--- src/rtl/multicycle_control_fsm.sv ---
// Multi-cycle sequencer for the RV32I-subset datapath: FETCH/DECODE/EXEC/MEM/WB with
// bounded memory handshakes, a retired-instruction counter and a sticky HALT on errors.
module multicycle_control_fsm #(
    parameter int MEM_TIMEOUT = 16,
    parameter int CNT_W       = 32
) (
    input  logic             i_clk,
    input  logic             i_reset,
    input  logic             i_run,
    input  logic [6:0]       i_opcode,
    input  logic             i_alu_zero,
    input  logic             i_imem_ready,
    input  logic             i_dmem_ready,
    output logic             o_imem_req,
    output logic             o_dmem_req,
    output logic             o_ir_write,
    output logic             o_pc_write,
    output logic             o_pc_branch,
    output logic             o_reg_write,
    output logic             o_alu_src,
    output logic [1:0]       o_alu_op,
    output logic             o_mem_read,
    output logic             o_mem_write,
    output logic             o_mem_to_reg,
    output logic             o_halted,
    output logic [1:0]       o_err_code,
    output logic [CNT_W-1:0] o_retired
);

    typedef enum logic [2:0] {
        S_IDLE, S_FETCH, S_DECODE, S_EXEC, S_MEM, S_WB, S_HALT
    } state_t;

    typedef enum logic [2:0] {
        C_R, C_I, C_LOAD, C_STORE, C_BRANCH
    } iclass_t;

    state_t           r_state, w_next;
    iclass_t          r_class, w_class;
    logic [7:0]       r_wait, w_wait;
    logic [1:0]       r_err, w_err;
    logic [CNT_W-1:0] r_retired;
    logic             w_retire;

    logic       r_imem_req, r_dmem_req, r_branch_exec, r_reg_write, r_alu_src;
    logic       r_mem_read, r_mem_write, r_mem_to_reg, r_halted;
    logic [1:0] r_alu_op, r_err_out;
    logic       w_imem_req, w_dmem_req, w_branch_exec, w_reg_write, w_alu_src;
    logic       w_mem_read, w_mem_write, w_mem_to_reg, w_halted;
    logic [1:0] w_alu_op, w_err_out;

    always_ff @(posedge i_clk) begin
        if (!i_reset) begin
            r_state       <= S_IDLE;
            r_class       <= C_R;
            r_wait        <= '0;
            r_err         <= '0;
            r_retired     <= '0;
            r_imem_req    <= 1'b0;
            r_dmem_req    <= 1'b0;
            r_branch_exec <= 1'b0;
            r_reg_write   <= 1'b0;
            r_alu_src     <= 1'b0;
            r_alu_op      <= '0;
            r_mem_read    <= 1'b0;
            r_mem_write   <= 1'b0;
            r_mem_to_reg  <= 1'b0;
            r_halted      <= 1'b0;
            r_err_out     <= '0;
        end else begin
            r_state       <= w_next;
            r_class       <= w_class;
            r_wait        <= w_wait;
            r_err         <= w_err;
            r_retired     <= w_retire ? r_retired + CNT_W'(1) : r_retired;
            r_imem_req    <= w_imem_req;
            r_dmem_req    <= w_dmem_req;
            r_branch_exec <= w_branch_exec;
            r_reg_write   <= w_reg_write;
            r_alu_src     <= w_alu_src;
            r_alu_op      <= w_alu_op;
            r_mem_read    <= w_mem_read;
            r_mem_write   <= w_mem_write;
            r_mem_to_reg  <= w_mem_to_reg;
            r_halted      <= w_halted;
            r_err_out     <= w_err_out;
        end
    end

    always_comb begin
        w_next   = r_state;
        w_class  = r_class;
        w_wait   = r_wait;
        w_err    = r_err;
        w_retire = 1'b0;
        case (r_state)
            S_IDLE: begin
                if (i_run) begin
                    w_next = S_FETCH;
                    w_wait = '0;
                end
            end
            S_FETCH: begin
                if (i_imem_ready) begin
                    w_next = S_DECODE;
                end else if (r_wait == 8'(MEM_TIMEOUT - 1)) begin
                    w_next = S_HALT;
                    w_err  = 2'b10;
                end else begin
                    w_wait = r_wait + 8'd1;
                end
            end
            S_DECODE: begin
                w_next = S_EXEC;
                case (i_opcode)
                    7'b0110011: w_class = C_R;
                    7'b0010011: w_class = C_I;
                    7'b0000011: w_class = C_LOAD;
                    7'b0100011: w_class = C_STORE;
                    7'b1100011: w_class = C_BRANCH;
                    default: begin
                        w_next = S_HALT;
                        w_err  = 2'b01;
                    end
                endcase
            end
            S_EXEC: begin
                w_wait = '0;
                case (r_class)
                    C_BRANCH: begin
                        w_next   = S_FETCH;
                        w_retire = 1'b1;
                    end
                    C_LOAD, C_STORE: w_next = S_MEM;
                    default:         w_next = S_WB;
                endcase
            end
            S_MEM: begin
                if (i_dmem_ready) begin
                    if (r_class == C_LOAD) begin
                        w_next = S_WB;
                    end else begin
                        w_next   = S_FETCH;
                        w_wait   = '0;
                        w_retire = 1'b1;
                    end
                end else if (r_wait == 8'(MEM_TIMEOUT - 1)) begin
                    w_next = S_HALT;
                    w_err  = 2'b11;
                end else begin
                    w_wait = r_wait + 8'd1;
                end
            end
            S_WB: begin
                w_next   = S_FETCH;
                w_wait   = '0;
                w_retire = 1'b1;
            end
            S_HALT:  w_next = S_HALT;
            default: w_next = S_IDLE;
        endcase

        // Outputs are decoded from the state being entered so they line up with it.
        w_imem_req    = (w_next == S_FETCH);
        w_dmem_req    = (w_next == S_MEM);
        w_mem_read    = (w_next == S_MEM) && (w_class == C_LOAD);
        w_mem_write   = (w_next == S_MEM) && (w_class == C_STORE);
        w_branch_exec = (w_next == S_EXEC) && (w_class == C_BRANCH);
        w_alu_src     = (w_next == S_EXEC) && (w_class != C_R) && (w_class != C_BRANCH);
        w_alu_op      = 2'b00;
        if (w_next == S_EXEC) begin
            if (w_class == C_R || w_class == C_I) begin
                w_alu_op = 2'b10;
            end else if (w_class == C_BRANCH) begin
                w_alu_op = 2'b01;
            end
        end
        w_reg_write   = (w_next == S_WB);
        w_mem_to_reg  = (w_next == S_WB) && (w_class == C_LOAD);
        w_halted      = (w_next == S_HALT);
        w_err_out     = (w_next == S_HALT) ? w_err : 2'b00;
    end

    // Completion strobes qualify the registered state flag with the handshake seen this cycle.
    assign o_ir_write   = r_imem_req & i_imem_ready;
    assign o_pc_write   = r_imem_req & i_imem_ready;
    assign o_pc_branch  = r_branch_exec & i_alu_zero;
    assign o_imem_req   = r_imem_req;
    assign o_dmem_req   = r_dmem_req;
    assign o_reg_write  = r_reg_write;
    assign o_alu_src    = r_alu_src;
    assign o_alu_op     = r_alu_op;
    assign o_mem_read   = r_mem_read;
    assign o_mem_write  = r_mem_write;
    assign o_mem_to_reg = r_mem_to_reg;
    assign o_halted     = r_halted;
    assign o_err_code   = r_err_out;
    assign o_retired    = r_retired;

endmodule

--- config.mk ---
export PLATFORM = ihp-sg13g2
export DESIGN_NAME = multicycle_control_fsm
export DESIGN_NICKNAME = d
export VERILOG_FILES = /design/src/rtl/multicycle_control_fsm.sv
export SDC_FILE = /design/constraint.sdc
export NUM_CORES = 1
export LEC_CHECK = 0
export BUFFER_PORTS_ARGS = -buffer_cell sg13g2_buf_2
export CORE_MARGIN = 20
export CORE_UTILIZATION = 45
export DETAILED_ROUTE_END_ITERATION = 10
export HOLD_SLACK_MARGIN = 0.02
export PLACE_DENSITY = 0.67
export RECOVER_POWER = 50
export SLEW_MARGIN = 15
export SYNTH_ARGS = -nofsm -noshare
export SYNTH_HDL_FRONTEND = slang
export SYNTH_SLANG_ARGS = --single-unit
--- constraint.sdc ---
create_clock -name i_clk -period 3.5 [get_ports i_clk]
set_input_delay 0.175 -clock i_clk [delete_from_list [all_inputs] [get_ports i_clk]]
set_output_delay 0.175 -clock i_clk [all_outputs]
set_load 0.1 [all_outputs]
==> metrics.log, run 1 <==
INFO  metric crit_type = register to register
INFO  metric grt.metal2_usage = 16.5%
INFO  metric die_h = 156 um
INFO  metric sw_frac_of_total = 17.6%
INFO  metric cts.clk_slew.worst_paths = 0.03 ns
INFO  metric via_count_of_the_first_global_routing_pass = 3020
INFO  metric hold_viol = 0
INFO  metric initial_utilization = 46.3%
INFO  metric yosysWarnings = 1
INFO  metric fanout_violations = 1
INFO  metric drt-vias-per-instance = between 5 and 6
INFO  metric fraction_of_final_layout_cells_sized_beyond_drive_strength_1 = between 7 and 8%
INFO  metric netlist_area = 6090 um^2
INFO  metric ioPinCount = 60
INFO  metric place_inst = 501
INFO  metric r2r_cells = 7
INFO  metric critPathSlowestCell = sg13g2_nand4_1
INFO  metric largest_cells_by_area_after_synthesis = sg13g2_dfrbpq_1 49%, sg13g2_nor2_1 4.6%, sg13g2_a21oi_1 3.7%, sg13g2_nand3_1 3.1%, sg13g2_xnor2_1 3.1%
INFO  metric critical_path_peak_fanout = 8
INFO  metric yosys.area.top_type_share = roughly 49%
INFO  metric floorplan.die_area = between 20000 and 25000 um^2
INFO  metric power.share.sequential = 59.4%
INFO  metric post_cts.repair.setup_buffers = 0
INFO  metric antenna_violations_before_repair = 0
INFO  metric synthesis.instances = 380
INFO  metric cts_tree = built
INFO  metric flow.area_growth_from_synthesis = 20.8%
INFO  metric track_usage = 6.73%
INFO  metric power_leakage = 384 nW
INFO  metric tritoncts_num_sinks = 61
INFO  metric post_cts_resized = 0
INFO  metric largest_reg_flops = 32
INFO  metric fin_tns_setup = 0 ns
INFO  metric worst-endpoint-arrival = 1.89 ns
INFO  metric hpwlAfterDp = 9.27 mm
INFO  metric clk_network_pwr_share = 33.6%
INFO  metric grt_overflow_total = 0
INFO  metric grt_max_degree = 17
INFO  metric synth_top_flop_cell = sg13g2_dfrbpq_1
INFO  metric synthDistinctLibCells = 35
INFO  metric timing.critical_path.from_type = register
INFO  metric count_of_state_elements_after_synthesis = 61
INFO  metric setup_violations = 0
INFO  metric endpoint_kind = register
INFO  metric place_congestion = 0.506
INFO  metric drt_iter0_drc = 165
INFO  metric max_slew.worst_pin.slew = about 0.47 ns
INFO  metric grt_pass1_wl = 18.6 mm
INFO  metric crit_chain = buf_1 -> nor2_1 -> nand4_1 -> nor3_1 -> a21o_1 -> nand4_1 -> nor2_1
INFO  metric diode_insertion_count_for_antenna_repair = 0
INFO  metric vias = roughly 3000
INFO  metric core.rowCount = 30
INFO  metric whs_path_depth = 2
INFO  metric max-vdd-ir-drop = 3.84 mV
INFO  metric port-buffer-count = 59
INFO  metric yosysSeqAreaShare = 49.0%
INFO  metric combPwrFrac = 7.0%
INFO  metric failed_checks = fanout limit
INFO  metric hold_path_class = input port to register
INFO  metric design.core.area = 13200 um^2
INFO  metric grt_use_metal3 = 11.0%
INFO  metric required = 3.70 ns
INFO  metric achievable-frequency = 593 MHz
INFO  metric clock-root-buffer = sg13g2_buf_4
INFO  metric taps = 0
INFO  metric cts-root-to-sink-buffers = 2
INFO  metric layout.cells.non_filler = between 500 and 600
INFO  metric path_delay_family = simple AND/OR/NAND/NOR gates
INFO  metric cts_max_level = 4
INFO  metric critical_path.n_buffers_inverters = 1
INFO  metric drc = 0
INFO  metric detailed_route_wl = 11.7 mm
INFO  metric die_x = ~160 um
INFO  metric yosysTopAreaCell = sg13g2_dfrbpq_1
INFO  metric use_metal4 = 0%
INFO  metric syn_area_per_cell = 16.0 um^2
INFO  metric outcome = finished, violations left
INFO  metric layout_min_cycle_time = 1.69 ns
INFO  metric cellInternalPower = between 1 and 1.5 mW
INFO  metric switching_power = approximately 280 uW
INFO  metric drt.antenna.violating_nets = 0
INFO  metric maxSlewHeadroom = between 80% and 90%
INFO  metric fin_crit_sh = 48.2%
INFO  metric grt_setup_unrepaired = no
INFO  metric grt.busiest_layer = Metal2
INFO  metric cts-buffers-inserted = 17
INFO  metric wl_per_cell = 22.5 um
INFO  metric total_of_hold_buffers_inserted_after_clock_tree_synthesis = 0
INFO  metric drtPass1Iterations = 4
INFO  metric fin_skew = 0.00271 ns
INFO  metric cap_viol_max_count = 0
INFO  metric cp_num_cells = 7
INFO  metric critical-path-max-stage-delay = between 0.4 and 0.5 ns
INFO  metric worst_skew_pair.late_latency = 0.33 ns
INFO  metric worst-r2r-setup-slack = approximately 1.8 ns
INFO  metric powerDensity = between 200 and 250 nW/um^2
INFO  metric nets = 533
INFO  metric drv_slew = 0
==> synth_stat cells, types with 5 or more instances <==
master / number
sg13g2_or2_1: 5
sg13g2_xor2_1: 8
sg13g2_nand4_1: 15
sg13g2_inv_1: 20
sg13g2_nand2_1: 25
sg13g2_xnor2_1: 13
sg13g2_dfrbpq_1: 61
sg13g2_o21ai_1: 20
sg13g2_nand3_1: 21
sg13g2_nor3_1: 16
sg13g2_a221oi_1: 7
sg13g2_nand2b_1: 10
sg13g2_a21oi_2: 5
sg13g2_nor2_1: 39
sg13g2_nor4_1: 8
sg13g2_nor2b_1: 8
sg13g2_or3_1: 8
sg13g2_a21oi_1: 25
sg13g2_and4_1: 5
sg13g2_nand3b_1: 5
sg13g2_and3_1: 7
sg13g2_buf_1: 10
sg13g2_and2_1: 15
==> through the flow <==
step	worst slack [ns]	total power, mW	util, %	hold slack, ns	cell area [um^2]
CTS	1.81	1.63	56.6	0.0225	7450
detailed placement	1.84	1.08	53.5	0.304	7040
finish	1.81	1.62	55.9	0.0366	7360
floorplan	1.82	1.06	-	0.265	6530
global route	1.67	1.68	55.9	0.0214	7360
global placement	1.94	1.08	53.5	0.299	7040
==> placed cells by master (no fill, tap or decap), types with 8 or more instances in the layout <==
cell             Yosys  final
sg13g2_nor4_1        8      8
sg13g2_xnor2_1      13     13
sg13g2_nand2_1      25     25
sg13g2_nor2b_1       8      9
sg13g2_or3_1         8      8
sg13g2_inv_1        20     23
sg13g2_tiehi         1     61
sg13g2_nand4_1      15     15
sg13g2_nor3_1       16     16
sg13g2_xor2_1        8      8
sg13g2_dfrbpq_1     61     61
sg13g2_a21oi_1      25     25
sg13g2_o21ai_1      20     20
sg13g2_and2_1       15     15
sg13g2_nor2_1       39     40
sg13g2_buf_1        10     65
sg13g2_nand3_1      21     21
sg13g2_nand2b_1     10     10
sg13g2_buf_2         3     12
sg13g2_buf_8         1     16
==> cells by family after synthesis <==
logic type / count (synthesis) / synth area share [%]
flops: 61 / 49.0
buf+inv: 36 / 4.29
xor+xnor: 21 / 5.00
compound gates: 63 / 10.7
simple gates: 198 / 30.8
other cells: 1 / 0.119
==> power groups by stage <==
stage | sequential [mW] | clock (mW) | combinational, mW
2_1_floorplan | 0.981 | 0 | 0.0758
3_3_place_gp | 0.970 | 0 | 0.113
3_5_place_dp | 0.970 | 0 | 0.114
4_1_cts | 0.960 | 0.557 | 0.115
5_1_grt | 0.961 | 0.589 | 0.126
6_report | 0.961 | 0.544 | 0.114
==> metal layers <==
metal	vias to the layer above	routed length, um
Metal5	-	8
Metal4	2	361
Metal3	67	5410
Metal2	1339	5920
Metal1	1600	-
==> worst paths after layout <==
| path | endpoint | from |
|---|---|---|
| worst min-delay path | o_alu_op[1]$_SDFF_PN0_ | i_opcode[4] |
| worst max-delay path | o_mem_write$_SDFF_PN0_ | r_state[0]$_SDFF_PN0_ |
| worst max register to register | o_mem_write$_SDFF_PN0_ | r_state[0]$_SDFF_PN0_ |
| worst min register to register | r_wait[7]$_SDFFE_PN0P_ | r_wait[7]$_SDFFE_PN0P_ |
==> layout make-up <==
| cell class | count | area [um^2] |
|---|---|---|
| clock inverter | 3 | 16.3 |
| inverter | 20 | 109 |
| multi-input combinational | 282 | 2830 |
| fill | 784 | 5810 |
| sequential | 61 | 2990 |
| clock buffer | 17 | 392 |
| timing repair buffer | 77 | 581 |
| tie | 61 | 443 |
Note: power is estimated with default switching activity, not from simulation.
==> run 2: changes to the inputs <==
==> constraint.sdc (replaced) <==
create_clock -name i_clk -period 1.77 [get_ports i_clk]
set_input_delay 0.0885 -clock i_clk [delete_from_list [all_inputs] [get_ports i_clk]]
set_output_delay 0.0885 -clock i_clk [all_outputs]
set_load 0.1 [all_outputs]
==> metrics.log, run 2 (synthesized netlist as in run 1, its figures left out) <==
INFO  metric achievable-frequency = 612 MHz (+3.3%)
INFO  metric place_inst = 505 (+0.80%)
INFO  metric flow.area_growth_from_synthesis = 23.2%
INFO  metric critPathSlowestCell = sg13g2_dlygate4sd3_1
INFO  metric fin_tns_setup = 0 ns (unchanged)
INFO  metric worst-endpoint-arrival = 1.85 ns (-0.04 ns)
INFO  metric postLayoutCellArea = 7510 um^2 (+2.0%)
INFO  metric cap_viol_max_count = 0 (unchanged)
INFO  metric dpl-instance-area = 7080 um^2 (+0.49%)
INFO  metric post-route-worst-setup-slack = 0.137 ns (-1.68 ns)
INFO  metric fillers = 777 (-0.89%)
INFO  metric fraction_of_final_layout_cells_sized_beyond_drive_strength_1 = 8.27% (+0.40 points)
INFO  metric vias = 3000 (-0.27%)
INFO  metric multi_input_comb_area = 2830 um^2 (unchanged)
INFO  metric grt_max_degree = 17 (unchanged)
INFO  metric layout_min_cycle_time = 1.63 ns (-0.0537 ns)
INFO  metric layout.cells.non_filler = 532 (+2.1%)
INFO  metric antenna_violations_before_repair = 0 (unchanged)
INFO  metric post_cts_resized = 0 (unchanged)
INFO  metric ioPinCount = 60 (unchanged)
INFO  metric diode_insertion_count_for_antenna_repair = 0 (unchanged)
INFO  metric cts_tree = built
INFO  metric crit_chain = buf_2 -> nor2_2 -> nand4_1 -> buf_1 -> nor2_1 -> and3_1 -> dlygate4sd3_1
INFO  metric cts-buffers-inserted = 17 (unchanged)
INFO  metric final_common_cell = sg13g2_buf_1
INFO  metric fin_skew = 0.00454 ns (+0.00183 ns)
INFO  metric drt.antenna.violating_nets = 0 (unchanged)
INFO  metric outcome = finished, violations left
INFO  metric drt_iter0_drc = 141 (-15%)
INFO  metric register_area = 2990 um^2 (unchanged)
INFO  metric floorplan.die_area = 24500 um^2 (unchanged)
INFO  metric design.core.area = 13200 um^2 (unchanged)
INFO  metric max_slew.worst_pin.slew = 0.440 ns (-0.0272 ns)
INFO  metric via_count_of_the_first_global_routing_pass = 3005 (-0.50%)
INFO  metric grt_overflow_total = 0 (unchanged)
INFO  metric place_congestion = 0.508 (+0.40%)
INFO  metric endpoint_kind = register
INFO  metric port-buffer-count = 59 (unchanged)
INFO  metric critical_path_peak_fanout = 8 (unchanged)
INFO  metric largest_reg_flops = 32 (unchanged)
INFO  metric detailed_route_wl = 11.4 mm (-2.2%)
INFO  metric cts.clk_slew.worst_paths = 0.03 ns (about the same)
INFO  metric required = 1.99 ns (-1.71 ns)
INFO  metric max-vdd-ir-drop = 12.0 mV (+210%)
INFO  metric die_h = 156 um (unchanged)
INFO  metric drtPass1Iterations = 4 (unchanged)
INFO  metric setup_violations = 0 (unchanged)
INFO  metric tritoncts_num_sinks = 61 (unchanged)
INFO  metric cts-root-to-sink-buffers = 2 (unchanged)
INFO  metric layout.cells.most_common_list = 66 x sg13g2_buf_1, 61 x sg13g2_dfrbpq_1, 61 x sg13g2_tiehi
INFO  metric fanout_violations = 1 (unchanged)
INFO  metric powerDensity = 427 nW/um^2 (+94%)
INFO  metric hpwlAfterDp = 9.01 mm (-2.8%)
INFO  metric critical-path-max-stage-delay = 0.36 ns (-0.07 ns)
INFO  metric maxSlewHeadroom = 82.4% (+1.1 points)
INFO  metric power_leakage = 378 nW (-1.6%)
INFO  metric core.rowCount = 30 (unchanged)
INFO  metric drc = 0 (unchanged)
INFO  metric crit_type = register to register
INFO  metric drt-vias-per-instance = 5.64 (-2.3%)
INFO  metric pre_cts_ws = 0.196 ns (-1.64 ns)
INFO  metric failed_checks = fanout limit
INFO  metric die_x = 156 um (unchanged)
INFO  metric clock-root-buffer = sg13g2_buf_4
INFO  metric track_usage = 6.56% (-0.16 points)
INFO  metric hold_path_class = input port to register
INFO  metric fin_crit_sh = 92.3% (+44 points)
INFO  metric grt_pass1_wl = 18.2 mm (-2.4%)
INFO  metric worst_hold_slack = 0.155 ns (+0.118 ns)
INFO  metric drv_slew = 0 (unchanged)
INFO  metric nets = 544 (+2.1%)
INFO  metric hold_viol = 0 (unchanged)
INFO  metric timing.critical_path.from_type = register
INFO  metric initial_utilization = 46.3% (unchanged)
INFO  metric cts_max_level = 4 (unchanged)
INFO  metric worst_skew_pair.late_latency = 0.33 ns (about the same)
INFO  metric grt_setup_unrepaired = no
INFO  metric taps = 0 (unchanged)
INFO  metric wl_per_cell = 21.5 um (-4.2%)
==> run 2: cell count changes in the layout (fill, tap and decap cells not counted), sizes merged <==
cell and delta:
buf +4, dlygate4sd3 +7
==> run 2: metal layers <==
metal   track usage, %  wire (um)  up-vias
Metal1               -          -     1614
Metal2            16.2       5820     1306
Metal5               0          4        -
Metal3            10.6       5300       76
Metal4           0.114        319        4
==> run 2: area by class of cell <==
class                   instances  share of cell area [%]
inverters                      20                    1.45
repair buffers                 88                    9.71
clock buffers                  17                    5.22
multi-input cells             282                    37.7
flip-flops and latches         61                    39.8
tie cells                      61                    5.90
clock inverters                 3                   0.217
==> run 2: critical path, delay by kind of cell (launching register included) <==
family,cells,cell delay (ns)
buffers and inverters,3,0.67
DFF,1,0.23
and+or+nand+nor,4,0.63
==> run 2: what timing repair did <==
action                                 in CTS  in global routing
hold buffers                                7                  0
setup endpoints to repair                   0                  0
setup buffers                               0                  0
endpoints found under the hold margin       8                  0
==> run 2: worst paths after layout <==
kind	to	slack, ns	start	cells after the start
setup / recovery	o_alu_op[1]$_SDFF_PN0_	0.14	r_state[2]$_SDFF_PN0_	7
hold / removal	o_dmem_req$_SDFF_PN0_	0.15	i_run	5
setup reg to reg	o_alu_op[1]$_SDFF_PN0_	0.14	r_state[2]$_SDFF_PN0_	7
hold reg to reg	r_wait[2]$_SDFFE_PN0P_	0.32	r_wait[2]$_SDFFE_PN0P_	2
==> run 2: metrics by stage <==
stage / power [mW] / util [%]
after global routing: 3.31 / 57.0
after floorplan: 2.09 / -
final: 3.21 / 57.0
after global placement: 2.14 / 53.7
after detailed placement: 2.14 / 53.7
after CTS: 3.23 / 57.7
==> run 2: where the power goes <==
group / switching, mW / total (mW) / internal, mW
Combinational: 0.163 / 0.232 / 0.0690
Sequential: 0.0119 / 1.90 / 1.89
Clock: 0.388 / 1.07 / 0.685
Total: 0.562 / 3.21 / 2.64
==> run 3: changes to the inputs <==
--- a/config.mk
+++ b/config.mk
@@ -8,10 +8,12 @@
 export BUFFER_PORTS_ARGS = -buffer_cell sg13g2_buf_2
 export CORE_MARGIN = 20
 export CORE_UTILIZATION = 45
+export CTS_CLUSTER_SIZE = 5
 export DETAILED_ROUTE_END_ITERATION = 10
 export HOLD_SLACK_MARGIN = 0.02
 export PLACE_DENSITY = 0.67
 export RECOVER_POWER = 50
+export REMOVE_ABC_BUFFERS = 1
 export SLEW_MARGIN = 15
 export SYNTH_ARGS = -nofsm -noshare
 export SYNTH_HDL_FRONTEND = slang
==> metrics.log, run 3 (synthesized netlist as in run 1, its figures left out) <==
INFO  metric dominant_cell_type_by_count_on_the_critical_path = sg13g2_buf_1
INFO  metric endpoint_kind = register
INFO  metric cts_tree = built
INFO  metric critical-path-max-stage-delay = 0.37 ns (about the same)
INFO  metric switching_power = 560 uW (-0.51%)
INFO  metric drt.antenna.violating_nets = 0 (unchanged)
INFO  metric drc = 0 (unchanged)
INFO  metric fin_util = 57.1% (about the same)
INFO  metric drt-vias-per-instance = 5.58 (-1.0%)
INFO  metric layout.cells.non_filler = 533 (+0.19%)
INFO  metric initial_utilization = 46.3% (unchanged)
INFO  metric drv_slew = 0 (unchanged)
INFO  metric place_inst = 504 (-0.20%)
INFO  metric drt_iter0_drc = 194 (+38%)
INFO  metric grt_setup_unrepaired = no
INFO  metric outcome = finished, violations left
INFO  metric worst_skew_pair.late_latency = 0.33 ns (about the same)
INFO  metric cellInternalPower = 2.64 mW (about the same)
INFO  metric power_leakage = 380 nW (+0.63%)
INFO  metric crit_chain = buf_1 -> buf_1 -> nand4_1 -> buf_2 -> buf_1 -> nor2_1 -> and3_1 -> dlygate4sd3_1
INFO  metric critical_path_peak_fanout = 8 (unchanged)
INFO  metric tritoncts_num_sinks = 61 (unchanged)
INFO  metric fin_crit_sh = 94.3% (+2.1 points)
INFO  metric floorplan.die_area = 24500 um^2 (unchanged)
INFO  metric worst_hold_slack = 0.163 ns (+0.00807 ns)
INFO  metric clock-root-buffer = sg13g2_buf_4
INFO  metric required = 1.98 ns (about the same)
INFO  metric power.share.sequential = 59.4% (about the same)
INFO  metric design.core.area = 13200 um^2 (unchanged)
INFO  metric flow.area_growth_from_synthesis = 23.3% (about the same)
INFO  metric track_usage = 6.60% (+0.037 points)
INFO  metric dpl-instance-area = 7070 um^2 (-0.18%)
INFO  metric postLayoutCellArea = 7520 um^2 (about the same)
INFO  metric port-buffer-count = 59 (unchanged)
INFO  metric hpwlAfterDp = 9.08 mm (+0.83%)
INFO  metric wl_per_cell = 21.7 um (+1.1%)
INFO  metric place_congestion = 0.474 (-6.7%)
INFO  metric cts_max_level = 4 (unchanged)
INFO  metric largest_reg_flops = 32 (unchanged)
INFO  metric fin_skew = 0.00809 ns (+0.00355 ns)
INFO  metric hold_viol = 0 (unchanged)
INFO  metric critPathSlowestCell = sg13g2_dlygate4sd3_1
INFO  metric grt_max_degree = 17 (unchanged)
INFO  metric whs_path_depth = 5 (unchanged)
INFO  metric layout.cells.most_common_list = 69 x sg13g2_buf_1, 61 x sg13g2_dfrbpq_1, 61 x sg13g2_tiehi
INFO  metric cts-buffers-inserted = 17 (unchanged)
INFO  metric ioPinCount = 60 (unchanged)
INFO  metric worst-r2r-setup-slack = 0.10 ns (-0.04 ns)
INFO  metric hold_path_class = input port to register
INFO  metric cts-root-to-sink-buffers = 2 (unchanged)
INFO  metric cap_viol_max_count = 0 (unchanged)
INFO  metric detailed_route_wl = 11.6 mm (+1.3%)
INFO  metric grt_overflow_total = 0 (unchanged)
INFO  metric r2r_cells = 8 (+1)
INFO  metric antenna_violations_before_repair = 0 (unchanged)
INFO  metric combPwrFrac = 7.2% (about the same)
INFO  metric max-vdd-ir-drop = 3.63 mV (-70%)
INFO  metric fanout_violations = 1 (unchanged)
INFO  metric die_x = 156 um (unchanged)
INFO  metric achievable-frequency = 599 MHz (-2.2%)
INFO  metric sw_frac_of_total = 17.5% (-0.067 points)
INFO  metric cts.clk_slew.worst_paths = 0.03 ns (about the same)
INFO  metric die_h = 156 um (unchanged)
INFO  metric clk_network_pwr_share = 33.4% (about the same)
INFO  metric maxSlewHeadroom = 82.6% (+0.18 points)
INFO  metric crit_type = register to register
INFO  metric fin_tns_setup = 0 ns (unchanged)
INFO  metric r2r-end = o_alu_op[1]$_SDFF_PN0_
INFO  metric holdCritStartpoint = i_run
INFO  metric final_common_cell = sg13g2_buf_1
INFO  metric max_slew.worst_pin.slew = 0.436 ns (-0.00448 ns)
INFO  metric diode_insertion_count_for_antenna_repair = 0 (unchanged)
INFO  metric via_count_of_the_first_global_routing_pass = 2923 (-2.7%)
INFO  metric taps = 0 (unchanged)
INFO  metric worst-endpoint-arrival = 1.88 ns (+0.03 ns)
INFO  metric fillers = 761 (-2.1%)
INFO  metric post_cts_resized = 0 (unchanged)
INFO  metric nets = 545 (+0.18%)
INFO  metric timing.critical_path.from_type = register
INFO  metric setup_violations = 0 (unchanged)
INFO  metric worstHoldEndpoint = o_halted$_SDFF_PN0_
INFO  metric grt_pass1_wl = 18.2 mm (about the same)
INFO  metric core.rowCount = 30 (unchanged)
INFO  metric vias = 2975 (-0.83%)
INFO  metric worst_r2r_startpoint = r_state[1]$_SDFF_PN0_
INFO  metric powerDensity = 426 nW/um^2 (-0.23%)
INFO  metric fraction_of_final_layout_cells_sized_beyond_drive_strength_1 = 8.07% (-0.20 points)
INFO  metric drtPass1Iterations = 4 (unchanged)
INFO  metric layout_min_cycle_time = 1.67 ns (+0.0363 ns)
INFO  metric failed_checks = fanout limit
==> run 3: power by group through the flow <==
stage | combinational, mW | clock, mW | sequential [mW]
after floorplan | 0.129 | 0 | 1.95
after global placement | 0.222 | 0 | 1.92
after detailed placement | 0.225 | 0 | 1.92
after CTS | 0.232 | 1.10 | 1.90
after global routing | 0.255 | 1.16 | 1.90
final | 0.232 | 1.07 | 1.90
==> run 3: area by class of cell <==
class	count	area, um^2	share of cell area (%)
flip-flops and latches	61	2990	39.8
clock buffers	17	392	5.21
tie cells	61	443	5.89
repair buffers	89	733	9.75
multi-input cells	282	2830	37.7
clock inverters	3	16.3	0.217
inverters	20	109	1.45
==> run 3: worst max-delay path, delay by kind of cell, from the launching register on <==
family,cells,cell delay [ns]
buf+inv,5,0.93
flops,1,0.23
simple gates,3,0.40
==> run 3: repair_timing <==
| item | 4_1_cts | 5_1_grt |
|---|---|---|
| hold buffers | 7 | 0 |
| hold endpoints to repair | 11 | 0 |
| setup endpoints to repair | 0 | 1 |
| setup buffers | 0 | 2 |
==> run 3: how the worst max path moves through the flow <==
stage / slack (ns) / to / cells after the start / from
4_1_cts: 0.11 / o_alu_op[1]$_SDFF_PN0_ / 7 / r_state[1]$_SDFF_PN0_
5_1_grt: 0.005 / o_alu_op[1]$_SDFF_PN0_ / 8 / r_state[1]$_SDFF_PN0_
3_5_place_dp: 0.18 / o_retired[19]$_SDFFE_PN0P_ / 7 / o_retired[10]$_SDFFE_PN0P_
2_1_floorplan: 0.02 / o_retired[19]$_SDFFE_PN0P_ / 6 / o_retired[10]$_SDFFE_PN0P_
6_report: 0.10 / o_alu_op[1]$_SDFF_PN0_ / 8 / r_state[1]$_SDFF_PN0_
3_3_place_gp: 0.22 / o_retired[19]$_SDFFE_PN0P_ / 7 / o_retired[10]$_SDFFE_PN0P_
==> run 3: per-layer routing <==
layer   track usage (%)  wire length [um]  vias to the layer above
Metal1                -                 -                     1621
Metal2             18.1              6790                     1302
Metal3             9.40              4560                       52
Metal4                0               238                        0
Metal5                0                 0                        -
==> run 3: through the flow <==
step / setup WS (ns) / total power [mW]
after floorplan: 0.0169 / 2.08
after global placement: 0.221 / 2.14
after detailed placement: 0.183 / 2.14
after CTS: 0.109 / 3.23
after global routing: 0.00517 / 3.32
final: 0.100 / 3.20
